### src/rtl/fetch_pkg.sv
`default_nettype none
// ============================================================================
// Module      : fetch_pkg
// Description : Shared types and constants for the instruction fetch unit:
//               FSM state encoding, NOP reset word and HALT opcode.
// Revision    : 1.0 - initial release
// ============================================================================
package fetch_pkg;

    typedef enum logic [1:0] {
        FETCH  = 2'd0,
        WAIT   = 2'd1,
        HOLD   = 2'd2,
        HALTED = 2'd3
    } state_e;

    localparam logic [15:0] c_NOP_INSTR   = 16'h0800;
    localparam logic [4:0]  c_HALT_OPCODE = 5'b00000;

    // An instruction is a HALT when its major opcode field is all zero.
    function automatic logic is_halt(input logic [15:0] word);
        return word[15:11] == c_HALT_OPCODE;
    endfunction

endpackage
`default_nettype wire

### src/rtl/fetch_if.sv
`default_nettype none
// ============================================================================
// Module      : fetch_if
// Description : Fetch-unit bus: redirect/stall controls, instruction-memory
//               handshake and decode-facing outputs. The err signal exists
//               only when FETCH_ALIGN_CHK_EN is defined.
// Revision    : 1.0 - initial release
// ============================================================================
interface fetch_if;
    logic [15:0] newPC;
    logic        pcSel;
    logic        stall;
    logic [15:0] imem_addr;
    logic        imem_rd;
    logic [15:0] imem_rdata;
    logic        imem_ready;
    logic [15:0] instr;
    logic [15:0] pc2;
    logic        instr_valid;
    logic        halted;
`ifdef FETCH_ALIGN_CHK_EN
    logic        err;
`endif

    modport master (
        input  newPC, pcSel, stall, imem_rdata, imem_ready,
`ifdef FETCH_ALIGN_CHK_EN
        output err,
`endif
        output imem_addr, imem_rd, instr, pc2, instr_valid, halted
    );

    modport slave (
        output newPC, pcSel, stall, imem_rdata, imem_ready,
`ifdef FETCH_ALIGN_CHK_EN
        input  err,
`endif
        input  imem_addr, imem_rd, instr, pc2, instr_valid, halted
    );
endinterface
`default_nettype wire

### src/rtl/fetch_skid.sv
`default_nettype none
// ============================================================================
// Module      : fetch_skid
// Description : One-entry skid register holding an accepted instruction and
//               its PC+2 while decode is stalled. Clear wins over load.
// Revision    : 1.0 - initial release
// ============================================================================
module fetch_skid
    import fetch_pkg::*;
(
    input  wire logic        clk,
    input  wire logic        rst,
    input  wire logic        load_i,
    input  wire logic        clear_i,
    input  wire logic [15:0] instr_i,
    input  wire logic [15:0] pc2_i,
    output logic             valid_o,
    output logic [15:0]      instr_o,
    output logic [15:0]      pc2_o
);

    logic        valid_q;
    logic [15:0] instr_q;
    logic [15:0] pc2_q;

    // Capture a parked word on load, drop it on clear.
    always_ff @(posedge clk or posedge rst) begin
        if (rst) begin
            valid_q <= 1'b0;
            instr_q <= c_NOP_INSTR;
            pc2_q   <= 16'h0000;
        end else if (clear_i) begin
            valid_q <= 1'b0;
        end else if (load_i) begin
            valid_q <= 1'b1;
            instr_q <= instr_i;
            pc2_q   <= pc2_i;
        end
    end

    assign valid_o = valid_q;
    assign instr_o = instr_q;
    assign pc2_o   = pc2_q;

endmodule
`default_nettype wire

### src/rtl/fetch.sv
`default_nettype none
// ============================================================================
// Module      : fetch
// Description : 16-bit instruction fetch unit with request/ready memory
//               handshake, decode stall with one-entry skid, redirect with
//               squash of in-flight responses, and HALT detection.
//               Optional misaligned-PC trap enabled by FETCH_ALIGN_CHK_EN.
// Revision    : 1.0 - initial release
// ============================================================================
module fetch
    import fetch_pkg::*;
#(
    parameter logic [15:0] RESET_PC = 16'h0000
) (
    input  wire logic clk,
    input  wire logic rst,
    fetch_if.master   bus
);

    state_e      state_q, state_d;
    logic [15:0] pc_q, pc_d;
    logic [15:0] addr_q, addr_d;
    logic [15:0] instr_q, instr_d;
    logic [15:0] pc2_q, pc2_d;
    logic        valid_q, valid_d;
    logic        halted_q, halted_d;
    logic        squash_q, squash_d;

    logic        w_rd;
    logic        w_take;
    logic        w_pc_odd;
    logic        w_align_fault;
    logic        w_skid_load;
    logic        w_skid_clear;
    logic        w_skid_valid;
    logic [15:0] w_skid_instr;
    logic [15:0] w_skid_pc2;
    logic [15:0] w_fetch_addr;
    logic [15:0] w_next_pc;

`ifdef FETCH_ALIGN_CHK_EN
    logic err_q;

    assign w_pc_odd      = (state_q == FETCH) && pc_q[0];
    assign w_align_fault = (state_q != HALTED) && ((bus.pcSel && bus.newPC[0]) || w_pc_odd);

    // Sticky alignment error; only reset clears it.
    always_ff @(posedge clk or posedge rst) begin
        if (rst) begin
            err_q <= 1'b0;
        end else if (w_align_fault) begin
            err_q <= 1'b1;
        end
    end

    assign bus.err = err_q;
`else
    assign w_pc_odd      = 1'b0;
    assign w_align_fault = 1'b0;
`endif

    // WAIT keeps the issued address even after a redirect moved pc_q.
    assign w_fetch_addr  = (state_q == WAIT) ? addr_q : pc_q;
    assign w_next_pc     = w_fetch_addr + 16'd2;
    assign w_rd          = !rst && (((state_q == FETCH) && !bus.stall && !w_pc_odd) ||
                                    (state_q == WAIT));

    assign bus.imem_rd     = w_rd;
    assign bus.imem_addr   = w_fetch_addr;
    assign bus.instr       = instr_q;
    assign bus.pc2         = pc2_q;
    assign bus.instr_valid = valid_q;
    assign bus.halted      = halted_q;

    fetch_skid u_skid (
        .clk     (clk),
        .rst     (rst),
        .load_i  (w_skid_load),
        .clear_i (w_skid_clear),
        .instr_i (bus.imem_rdata),
        .pc2_i   (w_next_pc),
        .valid_o (w_skid_valid),
        .instr_o (w_skid_instr),
        .pc2_o   (w_skid_pc2)
    );

    // State and datapath registers.
    always_ff @(posedge clk or posedge rst) begin
        if (rst) begin
            state_q  <= FETCH;
            pc_q     <= RESET_PC;
            addr_q   <= RESET_PC;
            instr_q  <= c_NOP_INSTR;
            pc2_q    <= 16'h0000;
            valid_q  <= 1'b0;
            halted_q <= 1'b0;
            squash_q <= 1'b0;
        end else begin
            state_q  <= state_d;
            pc_q     <= pc_d;
            addr_q   <= addr_d;
            instr_q  <= instr_d;
            pc2_q    <= pc2_d;
            valid_q  <= valid_d;
            halted_q <= halted_d;
            squash_q <= squash_d;
        end
    end

    // Next-state: halt/fault first, then redirect, then normal fetch flow.
    always_comb begin
        state_d      = state_q;
        pc_d         = pc_q;
        addr_d       = addr_q;
        instr_d      = instr_q;
        pc2_d        = pc2_q;
        valid_d      = valid_q;
        halted_d     = halted_q;
        squash_d     = squash_q;
        w_take       = 1'b0;
        w_skid_load  = 1'b0;
        w_skid_clear = 1'b0;

        if (state_q == HALTED) begin
            valid_d  = 1'b0;
            halted_d = 1'b1;
        end else if (w_align_fault) begin
            state_d      = HALTED;
            valid_d      = 1'b0;
            halted_d     = 1'b1;
            squash_d     = 1'b0;
            w_skid_clear = 1'b1;
        end else if (bus.pcSel) begin
            pc_d         = bus.newPC;
            valid_d      = 1'b0;
            w_skid_clear = 1'b1;
            // A response still in flight must be swallowed when it arrives.
            if ((state_q == WAIT) && !bus.imem_ready) begin
                squash_d = 1'b1;
                state_d  = WAIT;
            end else begin
                squash_d = 1'b0;
                state_d  = FETCH;
            end
        end else begin
            case (state_q)
                FETCH: begin
                    if (!bus.stall) begin
                        addr_d = pc_q;
                        if (bus.imem_ready) begin
                            w_take = 1'b1;
                        end else begin
                            valid_d = 1'b0;
                            state_d = WAIT;
                        end
                    end
                end
                WAIT: begin
                    if (bus.imem_ready) begin
                        if (squash_q) begin
                            squash_d = 1'b0;
                            state_d  = FETCH;
                            if (!bus.stall) valid_d = 1'b0;
                        end else begin
                            w_take = 1'b1;
                        end
                    end else if (!bus.stall) begin
                        valid_d = 1'b0;
                    end
                end
                HOLD: begin
                    if (!bus.stall && w_skid_valid) begin
                        instr_d      = w_skid_instr;
                        pc2_d        = w_skid_pc2;
                        valid_d      = 1'b1;
                        w_skid_clear = 1'b1;
                        state_d      = is_halt(w_skid_instr) ? HALTED : FETCH;
                    end
                end
                default: ;
            endcase

            if (w_take) begin
                pc_d = w_next_pc;
                if (bus.stall) begin
                    w_skid_load = 1'b1;
                    state_d     = HOLD;
                end else begin
                    instr_d = bus.imem_rdata;
                    pc2_d   = w_next_pc;
                    valid_d = 1'b1;
                    state_d = is_halt(bus.imem_rdata) ? HALTED : FETCH;
                end
            end
        end
    end

endmodule
`default_nettype wire

### src/flat_wrapper.sv
// flat-port wrapper written by rule: the top's interface ports become plain ports
module fetch_flat import fetch_pkg::*;
#(
    parameter logic [15:0] RESET_PC = 16'h0000
)
  (clk, rst, bus_newPC, bus_pcSel, bus_stall, bus_imem_rdata, bus_imem_ready, bus_imem_addr, bus_imem_rd, bus_instr, bus_pc2, bus_instr_valid, bus_halted);
  fetch_if bus_i ();
  input  wire logic clk;
  input  wire logic rst;
  input wire logic [$bits(bus_i.newPC)-1:0] bus_newPC;
  input wire logic [$bits(bus_i.pcSel)-1:0] bus_pcSel;
  input wire logic [$bits(bus_i.stall)-1:0] bus_stall;
  input wire logic [$bits(bus_i.imem_rdata)-1:0] bus_imem_rdata;
  input wire logic [$bits(bus_i.imem_ready)-1:0] bus_imem_ready;
  output wire logic [$bits(bus_i.imem_addr)-1:0] bus_imem_addr;
  output wire logic [$bits(bus_i.imem_rd)-1:0] bus_imem_rd;
  output wire logic [$bits(bus_i.instr)-1:0] bus_instr;
  output wire logic [$bits(bus_i.pc2)-1:0] bus_pc2;
  output wire logic [$bits(bus_i.instr_valid)-1:0] bus_instr_valid;
  output wire logic [$bits(bus_i.halted)-1:0] bus_halted;
  assign bus_i.newPC = bus_newPC;
  assign bus_i.pcSel = bus_pcSel;
  assign bus_i.stall = bus_stall;
  assign bus_i.imem_rdata = bus_imem_rdata;
  assign bus_i.imem_ready = bus_imem_ready;
  assign bus_imem_addr = bus_i.imem_addr;
  assign bus_imem_rd = bus_i.imem_rd;
  assign bus_instr = bus_i.instr;
  assign bus_pc2 = bus_i.pc2;
  assign bus_instr_valid = bus_i.instr_valid;
  assign bus_halted = bus_i.halted;
  fetch #(.RESET_PC(RESET_PC)) u_core (.clk(clk), .rst(rst), .bus(bus_i));
endmodule
### config.mk
export PLATFORM = asap7
export DESIGN_NAME = fetch_flat
export DESIGN_NICKNAME = d
export VERILOG_FILES = /design/src/rtl/fetch_pkg.sv /design/src/rtl/fetch_if.sv /design/src/rtl/fetch_skid.sv /design/src/rtl/fetch.sv /design/src/flat_wrapper.sv
export SDC_FILE = /design/constraint.sdc
export NUM_CORES = 1
export LEC_CHECK = 0
export BUFFER_PORTS_ARGS = -buffer_cell BUFx2_ASAP7_75t_R
export CORE_MARGIN = 1
export CORE_UTILIZATION = 43
export CORNER = BC
export CTS_CLUSTER_DIAMETER = 15
export DETAILED_ROUTE_END_ITERATION = 8
export PLACE_DENSITY = 0.75
export SKIP_LAST_GASP = 1
export SYNTH_ARGS = -nofsm -noshare
export SYNTH_HDL_FRONTEND = slang
export SYNTH_SLANG_ARGS = --single-unit
### constraint.sdc
# times in ps, capacitances in fF
create_clock -name clk -period 791 [get_ports clk]
set_input_delay 79.1 -clock clk [delete_from_list [all_inputs] [get_ports clk]]
set_output_delay 79.1 -clock clk [all_outputs]
set_load 2 [all_outputs]
### asap7_excerpts/config.mk
# Some lines of asap7/config.mk
# The design's config.mk overrides what is set with ?=.
export DONT_USE_CELLS          = *x1p*_ASAP7* *xp*_ASAP7*
export DONT_USE_CELLS          += SDF* ICG*
export MIN_ROUTING_LAYER       ?= M2
export MIN_CLK_ROUTING_LAYER   ?= M4
export MAX_ROUTING_LAYER       ?= M7
### asap7_excerpts/tech.lef
# Some lines of asap7/lef/asap7_tech_1x_201209.lef
LAYER M1
  TYPE ROUTING ;
  DIRECTION VERTICAL ;
  PITCH 0.036 ;
  WIDTH 0.018 ;
END M1
LAYER M2
  TYPE ROUTING ;
  DIRECTION HORIZONTAL ;
  WIDTH 0.018 ;
  PITCH 0.045 0.036 ;
END M2
LAYER M3
  TYPE ROUTING ;
  DIRECTION VERTICAL ;
  PITCH 0.036 ;
  WIDTH 0.018 ;
END M3
LAYER M4
  TYPE ROUTING ;
  DIRECTION HORIZONTAL ;
  PITCH 0.048 ;
  WIDTH 0.024 ;
END M4
LAYER M5
  TYPE ROUTING ;
  DIRECTION VERTICAL ;
  PITCH 0.048 ;
  WIDTH 0.024 ;
END M5
LAYER M6
  TYPE ROUTING ;
  DIRECTION HORIZONTAL ;
  PITCH 0.064 ;
  WIDTH 0.032 ;
END M6
LAYER M7
  TYPE ROUTING ;
  DIRECTION VERTICAL ;
  PITCH 0.064 ;
  WIDTH 0.032 ;
  TYPE ROUTING ;
  DIRECTION VERTICAL ;
END M7
# Some lines of asap7/lef/asap7sc7p5t_28_R_1x_220121a.lef
SITE asap7sc7p5t
  CLASS CORE ;
  SIZE 0.054 BY 0.270 ;
END asap7sc7p5t
### asap7_excerpts/setRC.tcl
# Some lines of asap7/setRC.tcl
# Resistance in kohm and capacitance in fF, per um of wire. Final timing uses extracted values instead.
set_layer_rc -layer M2 -resistance 4.62311E-02 -capacitance 1.84542E-01
set_layer_rc -layer M3 -resistance 3.63251E-02 -capacitance 1.53955E-01
set_layer_rc -layer M4 -resistance 2.03083E-02 -capacitance 1.89434E-01
set_layer_rc -layer M5 -resistance 1.93005E-02 -capacitance 1.71593E-01
set_layer_rc -layer M6 -resistance 1.18619E-02 -capacitance 1.76146E-01
set_layer_rc -layer M7 -resistance 1.25311E-02 -capacitance 1.47030E-01
set_wire_rc -signal -resistance 3.23151E-02 -capacitance 1.73323E-01
set_wire_rc -clock -resistance 5.13971E-02 -capacitance 1.44549E-01
### asap7_excerpts/cells.lib
/* Excerpt of the cell library that the flow read, with its values unchanged. Cells: for some kinds
   of gate, the type with the most total area after synthesis (run 1). It also covers part of the
   worst setup path after synthesis (run 1). Some of that path's arcs have their delay table, with
   only the index points near the path's slews and loads. The other tables are samples, cut to their
   first index points. Units and nominal conditions, the same in each file, are given once.
   Everything else is left out. */
/* asap7/lib/NLDM/asap7sc7p5t_INVBUF_RVT_FF_nldm_220122.lib.gz */
library (asap7sc7p5t_INVBUF_RVT_FF_nldm_211120) {
  delay_model : table_lookup;
  capacitive_load_unit (1,ff);
  leakage_power_unit : "1pW";
  time_unit : "1ps";
  voltage_unit : "1V";
  input_threshold_pct_fall : 50;
  input_threshold_pct_rise : 50;
  nom_temperature : 0;
  nom_voltage : 0.77;
  output_threshold_pct_fall : 50;
  output_threshold_pct_rise : 50;
  slew_lower_threshold_pct_fall : 10;
  slew_lower_threshold_pct_rise : 10;
  slew_upper_threshold_pct_fall : 90;
  slew_upper_threshold_pct_rise : 90;
  operating_conditions (PVT_0P77V_0C) {
    process : 1;
    temperature : 0;
    voltage : 0.77;
  }
  lu_table_template (delay_template_7x7_x1) {
    variable_1 : input_net_transition;
    variable_2 : total_output_net_capacitance;
  }
  cell (INVx1_ASAP7_75t_R) {
    area : 0.04374;
    leakage_power () {
      value : 32.6162;
    }
    pin (Y) {
      direction : output;
      function : "!A";
      timing () {
        related_pin : "A";
        timing_sense : negative_unate;
        timing_type : combinational;
        cell_rise (delay_template_7x7_x1) {
          index_1 ("5, 10");
          index_2 ("11.52, 23.04, 46.08");
          values ( \
            "33.611, 63.8098, 124.057", \
            "35.2695, 65.3812, 125.717" \
          );
        }
      }
    }
    pin (A) {
      direction : input;
      capacitance : 0.683716;
    }
  }
}
/* asap7/lib/NLDM/asap7sc7p5t_OA_RVT_FF_nldm_211120.lib.gz */
library (asap7sc7p5t_OA_RVT_FF_nldm_211120) {
  power_lut_template (power_template_7x7_x1) {
    variable_1 : input_transition_time;
    variable_2 : total_output_net_capacitance;
  }
  cell (OA21x2_ASAP7_75t_R) {
    area : 0.10206;
    leakage_power () {
      value : 118.393;
    }
    pin (Y) {
      direction : output;
      function : "(A1 * B) + (A2 * B)";
      internal_power () {
        related_pin : "B";
        when : "(!A1 * A2)";
        rise_power (power_template_7x7_x1) {
          index_1 ("5, 10, 20");
          index_2 ("1.44, 2.88, 5.76");
          values ( \
            "0.2211, 0.231332, 0.242734", \
            "0.215092, 0.224645, 0.236653", \
            "0.210249, 0.217085, 0.221296" \
          );
        }
      }
    }
    pin (A1) {
      direction : input;
      capacitance : 0.618357;
    }
    pin (A2) {
      direction : input;
      capacitance : 0.64849;
    }
    pin (B) {
      direction : input;
      capacitance : 0.636321;
    }
  }
}
/* asap7/lib/NLDM/asap7sc7p5t_SIMPLE_RVT_FF_nldm_211120.lib.gz */
library (asap7sc7p5t_SIMPLE_RVT_FF_nldm_250407) {
  lu_table_template (delay_template_7x7) {
    variable_1 : input_net_transition;
    variable_2 : total_output_net_capacitance;
  }
  cell (AND3x1_ASAP7_75t_R) {
    area : 0.08748;
    cell_leakage_power : 64.4823;
    leakage_power () {
      value : 64.4823;
    }
    pin (Y) {
      direction : output;
      function : "(A * B * C)";
      timing () {
        related_pin : "B";
        timing_sense : positive_unate;
        timing_type : combinational;
        cell_rise (delay_template_7x7) {
          index_1 ("160, 320");
          index_2 ("1.44, 2.88, 5.76");
          values ( \
            "34.6854, 39.4779, 47.7063", \
            "42.629, 47.7858, 56.3258" \
          );
        }
      }
    }
    pin (A) {
      direction : input;
      capacitance : 0.653322;
    }
    pin (B) {
      direction : input;
      capacitance : 0.612447;
    }
    pin (C) {
      direction : input;
      capacitance : 0.645417;
    }
  }
  cell (NAND2x1_ASAP7_75t_R) {
    area : 0.08748;
    cell_leakage_power : 73.0228;
    leakage_power () {
      value : 73.0228;
    }
    pin (Y) {
      direction : output;
      function : "(!A) + (!B)";
    }
    pin (A) {
      direction : input;
      capacitance : 1.07898;
    }
    pin (B) {
      direction : input;
      capacitance : 1.08055;
    }
  }
}
/* asap7/lib/NLDM/asap7sc7p5t_SEQ_RVT_FF_nldm_220123.lib */
library (asap7sc7p5t_SEQ_RVT_FF_nldm_220123) {
  power_lut_template (passive_power_template_7x1) {
    variable_1 : input_transition_time;
  }
  cell (DFFASRHQNx1_ASAP7_75t_R) {
    area : 0.37908;
    leakage_power () {
      value : 190.671;
    }
    pin (QN) {
      direction : output;
      function : "IQN";
    }
    pin (CLK) {
      direction : input;
      capacitance : 0.503152;
      internal_power () {
        when : "(!D * !RESETN * !SETN * !QN)";
        rise_power (passive_power_template_7x1) {
          index_1 ("5, 10");
          values ( \
            "0.3345, 0.32966" \
          );
        }
      }
    }
    pin (D) {
      direction : input;
      capacitance : 0.623429;
    }
    pin (RESETN) {
      direction : input;
      capacitance : 0.802909;
    }
    pin (SETN) {
      direction : input;
      capacitance : 1.16446;
    }
    ff (IQN,IQNN) {
      clear : "!SETN";
      clocked_on : "CLK";
      next_state : "!D";
      preset : "!RESETN";
    }
  }
}
* Word level (Yosys, flattened, before mapping)
Index checks and enable logic that the tools add are counted.
** Operators by class
- Reductions and logical operators :: 22
- Add/sub/neg operators :: 1
- Equality and inequality tests :: 8
- Mux-type cells :: 56
- Bitwise gates (word level) :: 4
** Operators by type and width (count)
- $mux 16 :: 11
- $mux 1 :: 32
- $mux 2 :: 10
- $add 16x2->16 const B :: 1
- $ne 4x4->1 const B :: 3
- $logic_not 5->1 :: 2
- $reduce_bool 2->1 :: 4
- $reduce_and 7->1 :: 1
- $pmux 2 s3 :: 1
- $reduce_and 2->1 :: 3
- $reduce_bool 5->1 :: 1
- $eq 2x2->1 const B :: 2
- $logic_and 1x1->1 :: 4
- $ne 4x2->1 const B :: 1
- $ne 4x3->1 const B :: 1
- $not 1->1 :: 4
- $reduce_and 4->1 :: 1
- $logic_not 1->1 :: 3
- $pmux 1 s3 :: 1
- $reduce_and 3->1 :: 1
- $eq 2x1->1 const B :: 1
- $logic_not 2->1 :: 1
- $pmux 1 s2 :: 1
- $logic_or 1x1->1 :: 1
** Word-level totals
- Logic and storage cells :: 102
- Bits of input ports :: 37
- Bits in registers :: 102
- Output and inout bits :: 51

* Depth between registers and ports, before layout
Gate-level depths: netlist (run 1).
- Word-level depth :: 10
- Depth in mapped cells :: 9
- Depth with buffers taken out :: 7

* By module
Synthesis (run 1) repeated with hierarchy kept, for this count alone.
** Unflattened totals
- Cells, all modules :: 637
- Area total of the unflattened synthesis :: 87.538 sq um
** By module, submodules not included
- fetch :: instances 1, area each 65.858 sq um, sequential area each 26.157 sq um, cells an instance 492
- fetch_skid :: instances 1, area each 21.680 sq um, sequential area each 12.510 sq um, cells an instance 145

* Worst setup path after synthesis (run 1)
Ideal clock, no wire load.
- Path type :: input-to-output
- Start point :: input rst
- End point :: output bus_imem_rd
- Path slack :: 360.0 ps
- Path buffers :: 0
- Arrival time :: 351.9 ps
- Stages :: 2
- Data required time :: 711.9 ps
- Path through :: INVx1 > AND3x1
** On the way
- Longest elaborated chain between the ends :: 2
** RTL lines
- start: declaration :: RTL line flat_wrapper.sv:9 : input wire logic rst;
- $logic_not 1->1 :: RTL line fetch.sv:65 : assign w_rd = !rst && (((state_q == FETCH) && !bus.stall && !w_pc_odd) ||
- $logic_and 1x1->1 :: RTL line fetch.sv:65
- end: declaration :: RTL line flat_wrapper.sv:16 : output wire logic [$bits(bus_i.imem_rd)-1:0] bus_imem_rd;
Every way passes these cells.

* Final worst setup path (run 1)
- Start point :: register u_core.state_q[1]
- End point :: output bus_imem_addr[5]
** On the way
- Longest elaborated chain between the ends :: 2
** RTL lines
- start: declaration :: RTL line fetch.sv:20 : state_e state_q, state_d;
- start signal: assignment :: RTL line fetch.sv:99 : state_q <= state_d;
- $eq 2x1->1 :: RTL line fetch.sv:63 : assign w_fetch_addr = (state_q == WAIT) ? addr_q : pc_q;
- $mux 16 :: RTL line fetch.sv:63
- end: declaration :: RTL line flat_wrapper.sv:15 : output wire logic [$bits(bus_i.imem_addr)-1:0] bus_imem_addr;
Every way passes these cells.

* Use of the excerpt's cells after synthesis (run 1)
** Cells by type
- DFFASRHQNx1 :: count 102, area 38.666 sq um
- OA21x2 :: count 64, area 6.532 sq um
- AND3x1 :: count 41, area 3.587 sq um
- NAND2x1 :: count 39, area 3.412 sq um
- INVx1 :: count 77, area 3.368 sq um
- other types (29) :: count 281, area 29.976 sq um
- all cells :: count 604, area 85.541 sq um

* Slew, load and delay along the worst setup path after synthesis (run 1)
Ideal clock, no wire load.
** Start of the path
- Path type :: input-to-output
- Arrival at the input port :: 79.1 ps
** Arc by arc
- INVx1 :: timing arc A to Y, edge in and out fall to rise, input slew 0.0 ps, load capacitance 83.23 fF, arc delay 219.4 ps
- AND3x1 :: timing arc B to Y, edge in and out rise to rise, input slew 493.1 ps, load capacitance 2.00 fF, arc delay 53.4 ps
** At the end point
- Arrival time :: 351.9 ps
- Data required time :: 711.9 ps
- Path slack :: 360.0 ps

==> results of run 1 <==
## cells in the mapped netlist, types with 9 or more instances
cell type and count:
DFFASRHQNx1 102, INVx1 77, OA21x2 64, AND3x1 41, NAND2x1 39, BUFx2 37, OR3x1 31, AO21x1 29
AOI21x1 28, AO221x1 21, AND2x2 18, OA211x2 15, OR4x1 14, OR2x2 13, NOR2x1 9
## layer usage
metal	up-vias	global-route usage (%)
M7	-	0
M6	0	0
M5	2	2.72
M4	65	2.05
M3	463	16.9
M2	3508	21.3
M1	2277	-
## worst paths after layout
| check | depth (start not counted) | startpoint | end |
|---|---|---|---|
| worst min register to register | 1 | u_core.bus.halted$_DFFE_PP0P_ | u_core.bus.halted$_DFFE_PP0P_ |
| min in group asynchronous | 2 | rst | u_core.bus.pc2[10]$_DFFE_PP0P_ |
| max in group asynchronous | 3 | rst | u_core.u_skid.instr_o[11]$_DFFE_PP1P_ |
| worst max register to register | 5 | u_core.state_q[1]$_DFFE_PP0P_ | u_core.bus.pc2[14]$_DFFE_PP0P_ |
| worst max-delay path | 4 | u_core.state_q[1]$_DFFE_PP0P_ | bus_imem_addr[5] |
| worst min-delay path | 1 | u_core.bus.halted$_DFFE_PP0P_ | u_core.bus.halted$_DFFE_PP0P_ |
## cell families (layout without fill, tap and decap cells)
group           after synthesis  count (layout)  share of synthesized area [%]
simple gates                178             178                           18.9
buf+inv                     129             183                           8.93
flops                       102             102                           45.2
xor+xnor                     11              11                           2.06
compound gates              183             183                           24.9
other cells                   1             102                         0.0511
## sequential cells by signal, summed over array words and instances (netlist names)
register and cells:
u_core.u_skid.valid_o 1, u_core.u_skid.instr_o 16, u_core.bus.pc2 16, u_core.state_q 2, u_core.squash_q 1, u_core.u_skid.pc2_o 16
u_core.bus.instr 16, u_core.bus.halted 1, u_core.addr_q 16, u_core.bus.instr_valid 1, u_core.pc_q 16
## power by group
group	switching [W]	internal, W	total, W	leakage, nW
clock network	0.0000709	0.0000467	0.000118	1.46
registers	0.0000737	0.000336	0.000410	12.4
logic	0.000296	0.000275	0.000571	32.3
total	0.000441	0.000658	0.00110	46.1
## worst register-to-register path: stages (launching register included)
cell         delay (ps)
DFFASRHQNx1         119
NOR2x1               36
AND3x1               57
OAI21x1             118
OR5x1                47
OA211x2              20
## per-stage QoR
| step | hold WS (ps) | util (%) | std cells | worst slack, ps |
|---|---|---|---|---|
| after floorplan | 36.0 | - | 705 | 360 |
| after global placement | 37.4 | 49.3 | 845 | 374 |
| after detailed placement | 37.6 | 49.3 | 845 | 373 |
| after CTS | 37.7 | 50.2 | 861 | 341 |
| after global routing | 39.0 | 50.2 | 861 | 326 |
| final | 37.6 | 50.2 | 861 | 341 |
## layout make-up
class	count	area (um^2)	area share [%]
clock buffer	11	1.33	1.37
clock inverter	5	0.496	0.510
inverter	79	3.53	3.63
multi-input combinational	372	39.2	40.3
sequential	102	38.7	39.8
tap	102	2.97	3.06
tie	102	4.46	4.59
timing repair buffer	88	6.49	6.68
==> flow_metrics.env, run 1 <==
export IMPL_grt_max_degree=80
export IMPL_ys_seq_area_share_pct=45.2
export IMPL_layout_common_cells="DFFASRHQNx1 (102), TIEHIx1 (102), BUFx2 (87)"
export IMPL_grt_pass1_wl_mm=2.94
export IMPL_overflow=0
export IMPL_startpoint_type="flip-flop"
export IMPL_arrival_ps=371
export IMPL_tightest_slew_ps=221
export IMPL_ys_ff_latch=102
export IMPL_routed_wl_mm=1.88
export IMPL_clock_skew_ps=3.70
export IMPL_fillers=1056
export IMPL_gp_congestion=0.564
export IMPL_ios=88
export IMPL_crit_chain="NAND2x1 -> AO21x1 -> INVx1 -> BUFx2"
export IMPL_portBuffers=87
export IMPL_clock_latency_ps=51
export IMPL_max_stage_delay_ps=119
export IMPL_synth_top_cell_area_share_pct=45.2
export IMPL_htreeDepth=3
export IMPL_layout_min_cycle_time_ps=450
export IMPL_period_share_pct=57.0
export IMPL_synthesis_area_um2=85.5
export IMPL_post_route_cells_drive_above_1_share_pct=30.6
export IMPL_crit_fanout=31
export IMPL_final_nets=791
export IMPL_drcViolationCount=0
export IMPL_die_w_um=16.1
export IMPL_numCtsBuffers=9
export IMPL_path_delay_family="simple AND/OR/NAND/NOR gates"
export IMPL_slew_violations=0
export IMPL_ys_flop_type="DFFASRHQNx1"
export IMPL_hold_buffers=0
export IMPL_ir_drop_v=0.00218
export IMPL_async_reset_ff_share_pct=100
export IMPL_cts_setup_buffers=0
export IMPL_dieArea_um2=259
export IMPL_r2r_slack_ps=383
export IMPL_dpl_instance_area_um2=95.3
export IMPL_root_buffer="BUFx4"
export IMPL_crit_slowest_cell="NAND2x1"
export IMPL_yosysUniqueCellTypes=34
export IMPL_hpwlAfterDp_mm=1.26
export IMPL_drt_iter0_drc=174
export IMPL_finalHoldViolCount=0
export IMPL_min_path_type="flip-flop to flip-flop"
export IMPL_core_um2=193
export IMPL_grt_pass1_vias=5667
export IMPL_synth_top_area_cell="DFFASRHQNx1"
export IMPL_setup_viol=0
export IMPL_vias=6315
export IMPL_outcome="finished, final reports clean"
export IMPL_setup_tns_ps=0
export IMPL_final_area_um2=97.1
export IMPL_maxCapViolCount=0
export IMPL_cts_tree="done"
export IMPL_cp_num_buf_inv=2
export IMPL_syn2layout_area_growth_pct=13.6
export IMPL_wl_m2_um=702
export IMPL_p_leak_nw=46.1
export IMPL_wl_m3_um=899
export IMPL_total_power_w=0.00110
export IMPL_fmax_ghz=2.22
export IMPL_yosysWarnings=1
export IMPL_synth_area_leaders="DFFASRHQNx1 (45%), OA21x2 (7.6%), AND3x1 (4.2%)"
export IMPL_initial_core_util_pct=44.2
export IMPL_cts_buffer_depth=2
export IMPL_clk_transition_reported_paths_ps=23
export IMPL_maxSlewHeadroom_pct=31.1
export IMPL_cts_resized=0
export IMPL_antenna_left=0
export IMPL_required_ps=712
export IMPL_wire_per_inst_um=2.18
export IMPL_routed_via_density=7.33
export IMPL_diodes=0
export IMPL_path_class="flip-flop to output port"
export IMPL_dr_pass1_iters=4
export IMPL_die_y_um=16.1
export IMPL_std_cell_rows=51
export IMPL_cts_sinks=102
export IMPL_p_per_area_nw_per_um2=11300
export IMPL_grt_usage_pct=8.76
export IMPL_rsz0062_at_grt="no"
export IMPL_cp_end_kind="output port"
export IMPL_syn_area_per_cell_um2=0.142
export IMPL_synth_cells=604
export IMPL_m4_length_um=214
Power figures use the tool's default switching activity.
==> inputs of run 2 (changes only) <==
--- a/config.mk
+++ b/config.mk
@@ -11,7 +11,7 @@
 export CORNER = BC
 export CTS_CLUSTER_DIAMETER = 15
 export DETAILED_ROUTE_END_ITERATION = 8
-export PLACE_DENSITY = 0.75
+export PLACE_DENSITY = 0.77
 export SKIP_LAST_GASP = 1
 export SYNTH_ARGS = -nofsm -noshare
 export SYNTH_HDL_FRONTEND = slang
==> constraint.sdc (replaced) <==
# times in ps, capacitances in fF
create_clock -name clk -period 400 [get_ports clk]
set_input_delay 40 -clock clk [delete_from_list [all_inputs] [get_ports clk]]
set_output_delay 40 -clock clk [all_outputs]
set_load 2 [all_outputs]
==> flow_metrics.env, run 2 (same netlist as run 1, synthesis figures left out) <==
export IMPL_arrival_ps=298
export IMPL_tightest_slew_ps=229
export IMPL_cts_resized=0
export IMPL_crit_fanout=24
export IMPL_grt_pass1_vias=5557
export IMPL_antenna_left=0
export IMPL_die_w_um=16.1
export IMPL_pre_cts_slack_ps=99.5
export IMPL_p_per_area_nw_per_um2=22200
export IMPL_clock_skew_ps=3.83
export IMPL_fmax_ghz=2.96
export IMPL_clk_transition_reported_paths_ps=23
export IMPL_finalHoldViolCount=0
export IMPL_p_int_w=0.00132
export IMPL_final_area_um2=98.4
export IMPL_busiest_layer="M2"
export IMPL_power_frac_seq_pct=36.7
export IMPL_post_route_cells_drive_above_1_share_pct=31.6
export IMPL_numCtsBuffers=9
export IMPL_vias=6238
export IMPL_outcome="finished, final reports clean"
export IMPL_core_um2=193
export IMPL_ios=88
export IMPL_slew_violations=0
export IMPL_path_class="flip-flop to output port"
export IMPL_routed_wl_mm=1.84
export IMPL_layout_common_cells="DFFASRHQNx1 (102), TIEHIx1 (102), BUFx2 (88)"
export IMPL_grt_usage_pct=8.59
export IMPL_crit_slowest_cell="DFFASRHQNx1"
export IMPL_wire_per_inst_um=2.11
export IMPL_final_nets=802
export IMPL_overflow=0
export IMPL_htreeDepth=3
export IMPL_portBuffers=87
export IMPL_syn2layout_area_growth_pct=15.1
export IMPL_hold_buffers=0
export IMPL_r2r_start="u_core.state_q[1]$_DFFE_PP0P_"
export IMPL_grt_max_degree=103
export IMPL_reg2reg_to="u_core.bus.pc2[0]$_DFFE_PP0P_"
export IMPL_clock_latency_ps=51
export IMPL_max_stage_delay_ps=74
export IMPL_crit_chain="INVx3 -> NAND2x1 -> BUFx3 -> AO21x1 -> INVx1 -> BUFx2"
export IMPL_cts_sinks=102
export IMPL_r2r_slack_ps=90
export IMPL_p_sw_share_pct=39.7
export IMPL_combPwrFrac_pct=52.1
export IMPL_cts_buffer_depth=2
export IMPL_dpl_instance_area_um2=96.2
export IMPL_rsz0062_at_grt="no"
export IMPL_hpwlAfterDp_mm=1.30
export IMPL_root_buffer="BUFx4"
export IMPL_use_m2_pct=21.3
export IMPL_routed_via_density=7.15
export IMPL_drcViolationCount=0
export IMPL_die_y_um=16.1
export IMPL_grt_pass1_wl_mm=2.88
export IMPL_dieArea_um2=259
export IMPL_holdWs_ps=12.9
export IMPL_cp_end_kind="output port"
export IMPL_gp_congestion=0.572
export IMPL_fin_ws_ps=62.3
export IMPL_ff2ff_path_depth=6
export IMPL_cts_tree="done"
export IMPL_critPathCapture="bus_imem_addr[14]"
export IMPL_drt_iter0_drc=203
export IMPL_cts_setup_buffers=0
export IMPL_total_power_w=0.00219
export IMPL_m3_usage_pct=16.1
export IMPL_setup_viol=0
export IMPL_startpoint_type="flip-flop"
export IMPL_setup_tns_ps=0
export IMPL_min_path_type="input port to flip-flop"
export IMPL_p_leak_nw=47.3
export IMPL_dr_pass1_iters=4
export IMPL_maxCapViolCount=0
export IMPL_switchingPower_w=0.000870
export IMPL_std_cell_rows=51
export IMPL_period_share_pct=84.4
export IMPL_required_ps=360
export IMPL_cp_startpoint="u_core.state_q[0]$_DFFE_PP0P_"
export IMPL_layout_min_cycle_time_ps=338
export IMPL_diodes=0
export IMPL_p_clk_share_pct=11.1
export IMPL_initial_core_util_pct=44.2
export IMPL_use_m4_pct=2.11
export IMPL_maxSlewHeadroom_pct=28.4
export IMPL_ir_drop_v=0.00507
-- run 2: changes by cell type in the layout (fill, tap and decap cells not counted) --
cell          before  now
CKINVDCx6p67       0    1
BUFx12             1    2
INVx5              4    1
BUFx2             87   88
INVx4              1    2
BUFx3              0   10
-- run 2: metrics by stage --
stage	utilization, %	cells
6_report	50.9	872
4_1_cts	50.9	871
3_5_place_dp	49.8	855
3_3_place_gp	49.8	855
2_1_floorplan	-	705
5_1_grt	50.9	872
-- run 2: final cells by class --
class	instances	area, um^2
clock buffer	12	1.56
clock inverter	4	0.627
fill	1024	94.9
inverter	79	3.53
multi-input combinational	372	39.2
sequential	102	38.7
tap	102	2.97
tie	102	4.46
timing repair buffer	99	7.44
-- run 2: power by group through the flow --
stage | clock network, W | registers (W) | logic (W)
after global routing | 0.000259 | 0.000815 | 0.00119
after detailed placement | 0 | 0.000816 | 0.00114
after CTS | 0.000248 | 0.000804 | 0.00114
final | 0.000244 | 0.000805 | 0.00114
after global placement | 0 | 0.000816 | 0.00113
after floorplan | 0 | 0.000790 | 0.000960
-- run 2: per-layer routing --
metal	vias up	routed length [um]	part of all wire (%)
M1	2299	-	-
M2	3408	681	37
M3	459	869	47
M4	72	225	12
M5	0	65	3.5
M6	0	0	0
M7	-	0	0
-- run 2: worst min-delay path by stage --
stage                                        startpoint                             to  slack (ps)  cells past startpoint
final                                      bus_newPC[0]     u_core.pc_q[0]$_DFFE_PP0P_          13                      4
after floorplan           u_core.bus.halted$_DFFE_PP0P_  u_core.bus.halted$_DFFE_PP0P_          36                      1
after detailed placement  u_core.bus.halted$_DFFE_PP0P_  u_core.bus.halted$_DFFE_PP0P_          39                      1
after global placement    u_core.bus.halted$_DFFE_PP0P_  u_core.bus.halted$_DFFE_PP0P_          37                      1
after global routing                       bus_newPC[0]     u_core.pc_q[0]$_DFFE_PP0P_          11                      4
after CTS                                  bus_newPC[6]     u_core.pc_q[6]$_DFFE_PP0P_         0.4                      3
-- run 2: critical path: cells and delay by family, from the launching register on --
family	cells	cell delay (ps)
compound gates	1	28
buf+inv	4	106
flops	1	74
simple gates	1	31
==> inputs of run 3 (changes only) <==
--- a/config.mk
+++ b/config.mk
@@ -11,7 +11,7 @@
 export CORNER = BC
 export CTS_CLUSTER_DIAMETER = 15
 export DETAILED_ROUTE_END_ITERATION = 8
-export PLACE_DENSITY = 0.77
+export PLACE_DENSITY = 0.75
 export SKIP_LAST_GASP = 1
 export SYNTH_ARGS = -nofsm -noshare
 export SYNTH_HDL_FRONTEND = slang
==> constraint.sdc (replaced) <==
# times in ps, capacitances in fF
create_clock -name clk -period 336 [get_ports clk]
set_input_delay 33.6 -clock clk [delete_from_list [all_inputs] [get_ports clk]]
set_output_delay 33.6 -clock clk [all_outputs]
set_load 2 [all_outputs]
==> flow_metrics.env, run 3 (same netlist as run 1, synthesis figures left out) <==
export IMPL_clk_transition_reported_paths_ps=25
export IMPL_outcome="finished, final reports clean"
export IMPL_required_ps=302
export IMPL_htreeDepth=3
export IMPL_hold_buffers=2
export IMPL_overflow=0
export IMPL_cts_tree="done"
export IMPL_rsz0062_at_grt="no"
export IMPL_fmax_ghz=3.22
export IMPL_r2r_start="u_core.state_q[1]$_DFFE_PP0P_"
export IMPL_final_nets=809
export IMPL_crit_chain="NAND2x1 -> BUFx3 -> AO21x1 -> INVx1 -> BUFx2"
export IMPL_p_per_area_nw_per_um2=26400
export IMPL_crit_slowest_cell="DFFASRHQNx1"
export IMPL_cts_setup_buffers=0
export IMPL_min_path_type="input port to flip-flop"
export IMPL_vias=6422
export IMPL_antenna_left=0
export IMPL_die_y_um=16.1
export IMPL_maxCapViolCount=0
export IMPL_slew_violations=0
export IMPL_drt_iter0_drc=166
export IMPL_portBuffers=87
export IMPL_core_um2=193
export IMPL_path_class="flip-flop to output port"
export IMPL_path_delay_family="flip-flops"
export IMPL_routed_wl_mm=1.88
export IMPL_clock_skew_ps=4.63
export IMPL_layout_min_cycle_time_ps=311
export IMPL_grt_max_degree=85
export IMPL_initial_core_util_pct=44.2
export IMPL_post_route_cells_drive_above_1_share_pct=32.2
export IMPL_die_w_um=16.1
export IMPL_max_stage_delay_ps=75
export IMPL_p_leak_nw=47.7
export IMPL_wl_m3_um=904
export IMPL_setup_tns_ps=0
export IMPL_period_share_pct=92.5
export IMPL_drcViolationCount=0
export IMPL_diodes=0
export IMPL_grt_pass1_vias=5664
export IMPL_cts_sinks=102
export IMPL_arrival_ps=277
export IMPL_grt_usage_pct=8.73
export IMPL_cp_num_buf_inv=3
export IMPL_gp_congestion=0.565
export IMPL_wire_per_inst_um=2.14
export IMPL_layout_common_cells="DFFASRHQNx1 (102), TIEHIx1 (102), BUFx2 (89)"
export IMPL_wl_m2_um=703
export IMPL_finalHoldViolCount=0
export IMPL_clock_latency_ps=51
export IMPL_cp_startpoint="u_core.state_q[1]$_DFFE_PP0P_"
export IMPL_tightest_slew_ps=133
export IMPL_cts_resized=0
export IMPL_setup_viol=0
export IMPL_root_buffer="BUFx4"
export IMPL_ir_drop_v=0.00505
export IMPL_std_cell_rows=51
export IMPL_final_util_pct=51.3
export IMPL_dieArea_um2=259
export IMPL_numCtsBuffers=9
export IMPL_startpoint_type="flip-flop"
export IMPL_m4_length_um=200
export IMPL_hpwlAfterDp_mm=1.35
export IMPL_total_power_w=0.00262
export IMPL_syn2layout_area_growth_pct=15.9
export IMPL_dr_pass1_iters=6
export IMPL_worstHoldStart="bus_imem_rdata[10]"
export IMPL_grt_pass1_wl_mm=2.92
export IMPL_crit_fanout=15
export IMPL_ios=88
export IMPL_cp_end_kind="output port"
export IMPL_maxSlewHeadroom_pct=58.6
export IMPL_cts_buffer_depth=2
export IMPL_routed_via_density=7.31
run 3: cell count changes in the layout (fill, tap and decap cells not counted), sizes merged:
cell	change
CKINVDC	+1
BUF	+6
run 3: worst paths after layout:
check                                              endpoint  slack (ps)  cells past startpoint
max                                       bus_imem_addr[14]          25                      5
min                        u_core.bus.instr[10]$_DFFE_PP0P_           6                      3
max reg2reg                  u_core.bus.pc2[14]$_DFFE_PP0P_          46                      6
min reg2reg                   u_core.bus.halted$_DFFE_PP0P_          39                      1
max in group asynchronous  u_core.bus.instr[11]$_DFFE_PP1P_         230                      4
min in group asynchronous   u_core.bus.instr[3]$_DFFE_PP0P_           7                      3
run 3: per-stage QoR:
| step | hold slack (ps) | std cells | worst slack [ps] | cell area, um^2 |
|---|---|---|---|---|
| after global placement | 37.5 | 861 | 58.1 | 96.7 |
| after detailed placement | 38.2 | 861 | 53.7 | 96.7 |
| after floorplan | 36.0 | 705 | 103 | 90.0 |
| final | 5.98 | 879 | 25.4 | 99.2 |
| after global routing | 3.14 | 879 | 15.1 | 99.2 |
| after CTS | 5.08 | 879 | 27.6 | 99.2 |
run 3: routing by layer:
layer  up-vias  global-route usage (%)  share of wire (%)
M7           -                       0                  0
M6           0                       0                  0
M5           0                    2.88                3.9
M4          82                    1.96                 11
M3         462                    16.9                 48
M2        3565                    21.2                 37
M1        2313                       -                  -
run 3: final cells by class:
type,instances,area [um^2]
multi-input cells,372,39.2
well taps,102,2.97
clock inverters,5,0.977
tie cells,102,4.46
inverters,79,3.53
repair buffers,106,8.03
fillers,1086,94.2
flip-flops and latches,102,38.7
clock buffers,11,1.33
run 3: where the power goes:
group          internal (W)  total [W]  switching [W]
logic              0.000658    0.00139       0.000728
registers          0.000791   0.000947       0.000156
clock network      0.000112   0.000282       0.000169
total               0.00156    0.00262        0.00105
run 3: worst min-delay path, stage by stage:
cell and delay, ps:
BUFx2 11, AO221x1 16, OA21x2 12
